$ cat config.mk
export PLATFORM = ihp-sg13g2
export DESIGN_NAME = mw_sub_seq
export DESIGN_NICKNAME = d
export VERILOG_FILES = /design/src/rtl/mw_sub_seq.sv
export SDC_FILE = /design/constraint.sdc
export NUM_CORES = 1
export LEC_CHECK = 0
export BUFFER_PORTS_ARGS = -buffer_cell sg13g2_buf_2
export CORE_MARGIN = 18
export CORE_UTILIZATION = 59
export CTS_CLUSTER_SIZE = 7
export DETAILED_ROUTE_END_ITERATION = 12
export PLACE_DENSITY = 0.95
export SYNTH_ARGS = -nofsm -noshare
export SYNTH_HDL_FRONTEND = slang
export SYNTH_SLANG_ARGS = --single-unit
$ cat constraint.sdc
create_clock -name clk -period 3.45 [get_ports clk]
set_clock_uncertainty 0.05 [all_clocks]
set_input_delay 0.69 -clock clk [delete_from_list [all_inputs] [get_ports clk]]
set_output_delay 0.69 -clock clk [all_outputs]
set_load 0.05 [all_outputs]
$ cat src/rtl/mw_sub_seq.sv
// -----------------------------------------------------------------------------
// mw_sub_seq -- chunk-serial multi-word subtractor
//
// Computes diff = a - b (mod 2^N) as a + ~b + 1, one WIDTH-bit chunk per clock,
// least-significant chunk first, with the carry registered between chunks.
// One transaction at a time: IDLE accepts, RUN lasts NWORDS cycles, DONE holds
// the result until the consumer takes it.
//
// Parameters
//   WIDTH   chunk width in bits (>= 2)
//   NWORDS  chunks per operand (>= 2); N = WIDTH*NWORDS
//
// Ports
//   clk        clock, rising edge
//   rst_n      asynchronous active-low reset
//   in_valid   operand pair a/b valid (sampled only in IDLE)
//   in_ready   high in IDLE
//   a, b       minuend / subtrahend, N bits
//   out_valid  result valid (DONE)
//   out_ready  consumer accepts result
//   diff       a - b mod 2^N
//   cout       final carry, 1 = no borrow (a >= b unsigned)
//   zero, ovf  (only with MW_SUB_SEQ_FLAGS_EN defined) diff == 0 and signed
//              overflow, registered, valid with out_valid
//
// Build option: define MW_SUB_SEQ_FLAGS_EN to add the zero/ovf outputs.
// -----------------------------------------------------------------------------
module mw_sub_seq #(
   parameter int WIDTH  = 4,
   parameter int NWORDS = 4
) (
   input  logic                    clk,
   input  logic                    rst_n,
   input  logic                    in_valid,
   output logic                    in_ready,
   input  logic [WIDTH*NWORDS-1:0] a,
   input  logic [WIDTH*NWORDS-1:0] b,
   output logic                    out_valid,
   input  logic                    out_ready,
   output logic [WIDTH*NWORDS-1:0] diff,
   output logic                    cout
`ifdef MW_SUB_SEQ_FLAGS_EN
   ,
   output logic                    zero,
   output logic                    ovf
`endif
);

   localparam int N     = WIDTH * NWORDS;
   localparam int IDX_W = $clog2(NWORDS);

   typedef enum logic [1:0] {
      IDLE = 2'd0,
      RUN  = 2'd1,
      DONE = 2'd2
   } state_t;

   state_t             state_q, state_d;
   logic [N-1:0]       a_q, a_d;
   logic [N-1:0]       nb_q, nb_d;      // holds ~b so RUN is a plain add
   logic [N-1:0]       diff_q, diff_d;
   logic [IDX_W-1:0]   idx_q, idx_d;
   logic               carry_q, carry_d;
   logic               cout_q, cout_d;

   logic [WIDTH-1:0]   a_chunk  [NWORDS];
   logic [WIDTH-1:0]   nb_chunk [NWORDS];
   logic [WIDTH:0]     sum;             // {c, s}
   logic               run_step;
   logic               last_step;

   assign run_step  = (state_q == RUN);
   assign last_step = run_step && (idx_q == IDX_W'(NWORDS - 1));

   // Chunk views of the operands, and per-chunk write of the result: only the
   // chunk addressed by idx changes during RUN, the rest keep their value.
   for (genvar gi = 0; gi < NWORDS; gi++) begin : g_chunk
      assign a_chunk[gi]  = a_q[gi*WIDTH +: WIDTH];
      assign nb_chunk[gi] = nb_q[gi*WIDTH +: WIDTH];
      assign diff_d[gi*WIDTH +: WIDTH] =
         (run_step && (idx_q == IDX_W'(gi))) ? sum[WIDTH-1:0]
                                             : diff_q[gi*WIDTH +: WIDTH];
   end

   assign sum = {1'b0, a_chunk[idx_q]} + {1'b0, nb_chunk[idx_q]}
              + {{WIDTH{1'b0}}, carry_q};

`ifdef MW_SUB_SEQ_FLAGS_EN
   logic zero_q, zero_d;
   logic ovf_q,  ovf_d;
`endif

   always_comb begin
      state_d = state_q;
      a_d     = a_q;
      nb_d    = nb_q;
      idx_d   = idx_q;
      carry_d = carry_q;
      cout_d  = cout_q;
`ifdef MW_SUB_SEQ_FLAGS_EN
      zero_d  = zero_q;
      ovf_d   = ovf_q;
`endif
      case (state_q)
         IDLE: begin
            if (in_valid) begin
               a_d     = a;
               nb_d    = ~b;
               idx_d   = '0;
               carry_d = 1'b1;   // the +1 of two's-complement negation
               state_d = RUN;
            end
         end
         RUN: begin
            carry_d = sum[WIDTH];
            idx_d   = idx_q + IDX_W'(1);
            if (last_step) begin
               idx_d   = '0;
               cout_d  = sum[WIDTH];
               state_d = DONE;
`ifdef MW_SUB_SEQ_FLAGS_EN
               zero_d  = (diff_d == '0);
               // a and b differ in sign  <=>  a and ~b agree in sign
               ovf_d   = (a_q[N-1] == nb_q[N-1]) && (diff_d[N-1] != a_q[N-1]);
`endif
            end
         end
         DONE: begin
            if (out_ready) begin
               state_d = IDLE;
            end
         end
         default: state_d = IDLE;
      endcase
   end

   always_ff @(posedge clk or negedge rst_n) begin
      if (!rst_n) begin
         state_q <= IDLE;
         a_q     <= '0;
         nb_q    <= '0;
         diff_q  <= '0;
         idx_q   <= '0;
         carry_q <= 1'b0;
         cout_q  <= 1'b0;
`ifdef MW_SUB_SEQ_FLAGS_EN
         zero_q  <= 1'b0;
         ovf_q   <= 1'b0;
`endif
      end else begin
         state_q <= state_d;
         a_q     <= a_d;
         nb_q    <= nb_d;
         diff_q  <= diff_d;
         idx_q   <= idx_d;
         carry_q <= carry_d;
         cout_q  <= cout_d;
`ifdef MW_SUB_SEQ_FLAGS_EN
         zero_q  <= zero_d;
         ovf_q   <= ovf_d;
`endif
      end
   end

   assign in_ready  = (state_q == IDLE);
   assign out_valid = (state_q == DONE);
   assign diff      = diff_q;
   assign cout      = cout_q;
`ifdef MW_SUB_SEQ_FLAGS_EN
   assign zero      = zero_q;
   assign ovf       = ovf_q;
`endif

endmodule

==> flow_summary.json, run 1 <==
{
  "status": "finished, final reports clean",
  "path_class": "reg2reg",
  "place.gp.congestion": 0.499,
  "finalSetupTns_ns": 0,
  "drc_errors": 0,
  "crit_fanout": 8,
  "worstPathArrival_ns": 1.90,
  "io_buffers": 54,
  "die_x_um": 126,
  "synth_warnings": 1,
  "detail_route.vias_per_cell": 6.26,
  "synthSimpleGateAreaFrac_pct": 15.4,
  "post-route-util_pct": 68.8,
  "seqCellArea_sq_um": 2650,
  "io_pins": 55,
  "synth_top_area_cell": "dfrbpq_1",
  "worstSetupEndpointType": "register",
  "cts_tree": "done",
  "cts_root_buffer": "buf_4",
  "cts_buffers": 9,
  "grt_max_degree": 9,
  "yosysSeqAreaShare_pct": 55.4,
  "drt_iter0_drc": 128,
  "synth_comb_area_leader": "multiplexers",
  "multi_input_area_sq_um": 1910,
  "first_pass_iters": 4,
  "hold_class": "reg2reg",
  "die_y_um": 126,
  "drv_fanout": 0,
  "htree_levels": 3,
  "dr_total_vias": 1864,
  "synth-xor-area-share_pct": 2.43,
  "core_sq_um": 7800,
  "synth_ff_type": "dfrbpq_1",
  "synth_compound_gate_area_share_pct": 6.68,
  "avgRoutedWirePerCell_um": 26.3,
  "nWellTaps": 0,
  "clock_latency_ns": 0.23,
  "syn_area_sq_um": 4780,
  "maxSlewHeadroom_pct": 88.7,
  "initial_core_util_pct": 61.2,
  "grt-ovfl-total": 0,
  "syn_to_final_growth_pct": 12.3,
  "cts_hold_buffers": 0,
  "antenna_found_initial": 0,
  "grtUsageTotal_pct": 7.01,
  "nets": 334,
  "setup_viol": 0,
  "rsz0062_at_grt": "no",
  "clock_sinks": 54,
  "drtAntennaViolNets": 0,
  "final_max_slew_viol_count": 0,
  "nFillCells": 350,
  "worst-endpoint-required_ns": 3.50,
  "diodes": 0,
  "cts_buffer_depth": 2,
  "yosysTopAreaCellShare_pct": 55.4,
  "grt_pass1_wl_um": 12300,
  "row_count": 23,
  "synth_area_leaders": "dfrbpq_1, mux2_1, mux4_1",
  "dpl.hpwl_um": 6380,
  "synth.net_count": 263,
  "synthMuxAreaShare_pct": 15.5,
  "post_cts_resized": 0,
  "critPathLaunchType": "register",
  "synth-seq-cells": 54,
  "design.die.area_sq_um": 15900,
  "period_needed_ns": 1.85,
  "routed_wl_um": 7830,
  "tightest_slew_ns": 0.283,
  "synth_cell_types": 30,
  "cts_setup_buffers": 0,
  "hold_viol_final": 0,
  "maxCapViolations": 0,
  "synth_cells": 227,
  "fin_crit_sh_pct": 53.5,
  "fmax_mhz": 541,
  "path_clk_slew_ns": 0.05,
  "grt_pass1_vias": 1934,
  "syn_area_per_cell_sq_um": 21.1,
  "drive_above_1_share_pct": 23.5
}
==> registers in the layout, indices dropped and copies added (netlist names) <==
register / count
cout: 1
nb_q: 16
idx_q: 2
state_q: 2
carry_q: 1
a_q: 16
diff: 16
==> logic make-up (layout without fill, tap and decap cells) <==
group,count (synthesis),after routing
flops,54,54
simple gates,80,80
mux,32,32
xor+xnor,8,8
compound gates,34,34
buf+inv,19,90
==> placed cells by master (no fill, tap or decap) <==
master | Yosys | routed
xor2_1 | 2 | 2
mux4_1 | 8 | 8
or4_2 | 4 | 4
or2_1 | 2 | 2
nand4_1 | 1 | 1
buf_4 | 0 | 10
and3_2 | 1 | 1
buf_2 | 3 | 54
or4_1 | 4 | 4
nand3_1 | 8 | 8
nor2_1 | 7 | 7
o21ai_1 | 25 | 25
buf_1 | 7 | 19
xnor2_1 | 6 | 6
nor3_1 | 6 | 6
mux2_1 | 24 | 24
and2_1 | 6 | 6
nor4_1 | 4 | 4
nor2_2 | 1 | 1
dfrbpq_1 | 54 | 54
nand2_1 | 29 | 29
nand2b_1 | 3 | 3
a21o_1 | 1 | 1
nor2b_1 | 1 | 1
a21oi_1 | 4 | 4
a22oi_1 | 4 | 4
inv_1 | 5 | 7
nand3b_1 | 1 | 1
or3_1 | 2 | 2
==> metrics by stage <==
stage	setup slack, ns	area, sq um	instances	hold WS, ns
floorplan	2.04	4780	227	0.212
global route	1.42	5370	298	0.258
detailed placement	1.46	5230	287	0.229
finish	1.60	5370	298	0.238
CTS	1.61	5370	298	0.242
global placement	1.53	5230	287	0.222
==> cells in the mapped netlist, types with 2 or more instances <==
library cell,instances
o21ai_1,25
xor2_1,2
nand2b_1,3
or2_1,2
nor3_1,6
nand3_1,8
or4_2,4
xnor2_1,6
nor4_1,4
buf_8,3
nand2_1,29
or4_1,4
inv_1,5
mux4_1,8
a21oi_1,4
buf_2,3
a22oi_1,4
buf_1,7
and2_1,6
mux2_1,24
or3_1,2
dfrbpq_1,54
nor2_1,7
==> layer usage <==
metal,wire (um),up-vias,global-route usage (%)
Metal1,-,1002,-
Metal3,3750,27,11.6
Metal2,3880,835,16.7
Metal5,0,-,0
Metal4,208,0,0.332
==> path summary, 6_finish.rpt <==
path                       endpoint  cells after the start      from  slack (ns)
max                         diff[7]                      8  idx_q[1]        1.60
min reg2reg                 nb_q[3]                      2   nb_q[3]        0.24
max in group asynchronous   diff[5]                      4     rst_n        1.97
min                         nb_q[3]                      2   nb_q[3]        0.24
max reg2reg                 diff[7]                      8  idx_q[1]        1.60
min in group asynchronous    a_q[6]                      1     rst_n        0.62
==> worst max-delay path, cell delays in order, from the launching register on <==
cell	delay, ns
dfrbpq_1	0.28
buf_1	0.20
buf_1	0.20
mux4_1	0.21
o21ai_1	0.17
and3_2	0.22
buf_1	0.15
or4_2	0.14
nand4_1	0.10
==> area by class of cell <==
class | instances | share of cell area (%)
clock buffer | 9 | 2.43
sequential | 54 | 49.3
timing repair buffer | 74 | 12.0
multi-input combinational | 154 | 35.6
inverter | 5 | 0.507
clock inverter | 2 | 0.203
Power of run 1 is left out: the tool's default activity adds up to more than one toggle a clock period on the data nets, which glitch-free logic cannot reach.
==> run 2, diff against run 1 <==
CORE_UTILIZATION = 55   (was 59)
PLACE_DENSITY = 0.93   (was 0.95)
clock period = 1.7 ns   (was 3.45 ns; I/O delays follow)
==> flow_summary.json, run 2 (synthesized netlist as in run 1, its figures left out) <==
{
  "crit_slowest_cell": "dfrbpq_1",
  "finish.instance_area_sq_um": 5390,
  "die_y_um": 129,
  "grt_pass1_vias": 1966,
  "pre_cts_ws_ns": 0.168,
  "critPathLaunchType": "register",
  "fmax_mhz": 639,
  "design.die.area_sq_um": 16700,
  "path_class": "reg2reg",
  "period_needed_ns": 1.57,
  "drc_errors": 0,
  "dpl.hpwl_um": 6480,
  "syn_to_final_growth_pct": 12.8,
  "antenna_found_initial": 0,
  "critPathMostFrequentCell": "buf_1",
  "nets": 338,
  "drive_above_1_share_pct": 23.2,
  "avgRoutedWirePerCell_um": 26.5,
  "grt_max_degree": 9,
  "final_max_slew_viol_count": 0,
  "worstSetupEndpointType": "register",
  "detail_route.vias_per_cell": 6.21,
  "die_x_um": 129,
  "clock_sinks": 54,
  "row_count": 24,
  "initial_core_util_pct": 56.9,
  "placedInstanceArea_sq_um": 5250,
  "grtUsageTotal_pct": 6.85,
  "post_cts_resized": 0,
  "clock_latency_ns": 0.23,
  "first_pass_iters": 4,
  "final_common_cell": "buf_2",
  "cts_buffer_depth": 2,
  "worstPathArrival_ns": 1.62,
  "rsz0062_at_grt": "no",
  "worst-endpoint-required_ns": 1.76,
  "cts_tree": "done",
  "worst_slack_ns": 0.134,
  "crit_path_max_incr_delay_ns": 0.34,
  "crit_fanout": 8,
  "crit_path_cell_trace": "buf_1 > buf_1 > mux4_1 > xnor2_1 > nor3_1 > o21ai_1 > nand4_1",
  "path_clk_slew_ns": 0.05,
  "routed_wl_um": 8020,
  "cts_hold_buffers": 0,
  "fin_crit_sh_pct": 92.1,
  "grt_pass1_wl_um": 12500,
  "nFillCells": 418,
  "hold_viol_final": 0,
  "hold_class": "in2reg",
  "drtAntennaViolNets": 0,
  "maxSlewHeadroom_pct": 89.0,
  "core_sq_um": 8400,
  "io_buffers": 54,
  "setup_viol": 0,
  "tightest_slew_ns": 0.275,
  "layout_common_cells": "buf_2, dfrbpq_1, nand2_1, o21ai_1, mux2_1",
  "cts_buffers": 9,
  "finalSetupTns_ns": 0,
  "cts_setup_buffers": 0,
  "io_pins": 55,
  "status": "finished, final reports clean",
  "dr_total_vias": 1876,
  "drt_iter0_drc": 137,
  "grt-ovfl-total": 0,
  "place.gp.congestion": 0.510,
  "maxCapViolations": 0,
  "drv_fanout": 0,
  "htree_levels": 3,
  "nWellTaps": 0,
  "cts_root_buffer": "buf_4",
  "diodes": 0
}
[run 2: changes by cell type in the layout (fill, tap and decap cells not counted), sizes merged]
cell	previous run	this run
buf	83	87
[run 2: area by class of cell]
| class | instances | area [sq um] | share of cell area, % |
|---|---|---|---|
| Clock buffer | 9 | 131 | 2.42 |
| Clock inverter | 2 | 10.9 | 0.202 |
| Inverter | 5 | 27.2 | 0.505 |
| Multi-Input combinational cell | 154 | 1910 | 35.5 |
| Sequential cell | 54 | 2650 | 49.1 |
| Timing Repair Buffer | 78 | 666 | 12.3 |
[run 2: critical path, delay by kind of cell, from the launching register on]
kind / cells / cell delay [ns]
AO/OA/AOI/OAI: 1 / 0.06
XOR/XNOR: 1 / 0.26
buffers and inverters: 2 / 0.32
flip-flops: 1 / 0.34
multiplexers: 1 / 0.20
AND/OR/NAND/NOR: 2 / 0.22
[run 2: routing by layer]
| metal | global-route usage (%) | share of wire, % | wire (um) | vias to the layer above |
|---|---|---|---|---|
| Metal1 | - | - | - | 1009 |
| Metal2 | 17.0 | 52 | 4160 | 842 |
| Metal3 | 11.1 | 46 | 3710 | 25 |
| Metal4 | 0.0288 | 1.8 | 148 | 0 |
| Metal5 | 0 | 0 | 0 | - |
[run 2: final timing paths]
check	startpoint	to	slack (ns)	depth (start not counted)
setup / recovery	idx_q[1]	diff[7]	0.13	7
hold / removal	b[3]	nb_q[3]	0.20	2
setup reg to reg	idx_q[1]	diff[7]	0.13	7
hold reg to reg	nb_q[11]	nb_q[11]	0.24	2
max in group asynchronous	rst_n	nb_q[6]	0.81	3
min in group asynchronous	rst_n	a_q[8]	0.28	1
[run 2: through the flow]
| step | util, % | hold WS [ns] | instances |
|---|---|---|---|
| finish | 64.2 | 0.198 | 302 |
| CTS | 64.2 | 0.188 | 302 |
| floorplan | - | 0.212 | 227 |
| global placement | 62.5 | 0.223 | 291 |
| global route | 64.2 | 0.174 | 302 |
| detailed placement | 62.5 | 0.231 | 291 |
Power of run 2 is left out for the same reason.
==> run 3, diff against run 2 <==
BUFFER_PORTS_ARGS = -buffer_cell sg13g2_buf_1   (was -buffer_cell sg13g2_buf_2)
==> flow_summary.json, run 3 (synthesized netlist as in run 1, its figures left out) <==
{
  "setup.worst_path.start": "idx_q[0]",
  "initial_core_util_pct": 56.9,
  "worst-endpoint-required_ns": 1.76,
  "die_y_um": 129,
  "rsz0062_at_grt": "no",
  "die_x_um": 129,
  "cts_root_buffer": "buf_4",
  "wl_metal3_um": 3750,
  "design.die.area_sq_um": 16700,
  "crit_path_cell_trace": "mux4_1 > o21ai_1 > and3_2 > buf_1 > or4_2 > nand4_1",
  "syn_to_final_growth_pct": 10.5,
  "r2r_slack_ns": 0.10,
  "final_common_cell": "buf_1",
  "grt_pass1_wl_um": 13400,
  "period_needed_ns": 1.60,
  "fin_crit_sh_pct": 94.0,
  "drive_above_1_share_pct": 5.69,
  "row_count": 24,
  "diodes": 0,
  "path_clk_slew_ns": 0.05,
  "grt_pass1_vias": 2079,
  "fmax_mhz": 625,
  "worstPathArrival_ns": 1.65,
  "worstReg2RegEnd": "diff[7]",
  "cts_buffers": 9,
  "grt-ovfl-total": 0,
  "hold_viol_final": 0,
  "core_sq_um": 8400,
  "wl_metal2_um": 4390,
  "drtAntennaViolNets": 0,
  "finalSetupTns_ns": 0,
  "critPathLaunchType": "register",
  "crit_slowest_cell": "mux4_1",
  "cts_buffer_depth": 2,
  "status": "finished, final reports clean",
  "worstSetupEndpointType": "register",
  "nFillCells": 421,
  "path_class": "reg2reg",
  "crit_path_max_incr_delay_ns": 0.32,
  "layout_common_cells": "buf_1, dfrbpq_1, nand2_1, o21ai_1, mux2_1",
  "clock_latency_ns": 0.24,
  "maxSlewHeadroom_pct": 87.8,
  "grtUsageTotal_pct": 7.38,
  "crit_fanout": 8,
  "first_pass_iters": 4,
  "dpl.hpwl_um": 6900,
  "maxCapViolations": 0,
  "io_pins": 55,
  "setup_viol": 0,
  "top_layer": "Metal5",
  "htree_levels": 3,
  "antenna_found_initial": 0,
  "cts_hold_buffers": 0,
  "hold_class": "in2reg",
  "r2r-start": "idx_q[0]",
  "dr_total_vias": 1940,
  "avgRoutedWirePerCell_um": 28.2,
  "clock_sinks": 54,
  "endpoint": "diff[7]",
  "grt_max_degree": 9,
  "nWellTaps": 0,
  "nets": 335,
  "final_max_slew_viol_count": 0,
  "drc_errors": 0,
  "place.gp.congestion": 0.505,
  "r2r_cells": 6,
  "detail_route.vias_per_cell": 6.49,
  "io_buffers": 54,
  "tightest_slew_ns": 0.307,
  "routed_wl_um": 8430,
  "drt_iter0_drc": 142,
  "cts_tree": "done",
  "wl_metal4_um": 280,
  "drv_fanout": 0
}
-- run 3: cell types whose count changed in the layout (fill, tap and decap cells not counted), sizes merged --
cell  previous run  this run
buf             87        84
-- run 3: area by class of cell --
cell class	instances	area [sq um]	area share, %
Multi-Input combinational cell	154	1910	36.2
Timing Repair Buffer	75	553	10.5
Inverter	5	27.2	0.515
Sequential cell	54	2650	50.1
Clock inverter	2	10.9	0.206
Clock buffer	9	131	2.47
-- run 3: worst min path at each step --
stage	start	end	slack [ns]	depth (start not counted)
finish	b[9]	nb_q[9]	0.19	2
global route	b[1]	nb_q[1]	0.17	2
CTS	b[9]	nb_q[9]	0.18	2
detailed placement	cout	cout	0.23	2
global placement	nb_q[15]	nb_q[15]	0.22	2
floorplan	nb_q[10]	nb_q[10]	0.21	2
-- run 3: worst max-delay path: cells and delay by family, from the launching register on --
kind / cells / cell delay (ns)
AOI/OAI and AO/OA: 1 / 0.17
buffers and inverters: 1 / 0.16
DFF: 1 / 0.31
muxes: 1 / 0.32
and+or+nand+nor: 3 / 0.47
-- run 3: what timing repair did --
action / CTS / global route
setup buffers: 0 / 0
endpoints found under the setup margin: 0 / 2
gates resized for setup: 0 / 1
-- run 3: stage by stage --
stage                     area (sq um)  utilization, %  hold slack, ns  cells  setup slack [ns]
after floorplan                   4780               -           0.212    227             0.358
after global placement            5140            61.1           0.225    288             0.203
after detailed placement          5140            61.1           0.229    288             0.114
after CTS                         5280            62.8           0.181    299             0.103
after global routing              5280            62.8           0.168    299            0.0138
final                             5280            62.8           0.190    299             0.101
-- run 3: per-layer routing --
layer	vias up	track usage, %
Metal3	46	11.6
Metal1	1007	-
Metal2	885	18.5
Metal4	2	0.260
Metal5	-	0
Power of run 3 is left out for the same reason.
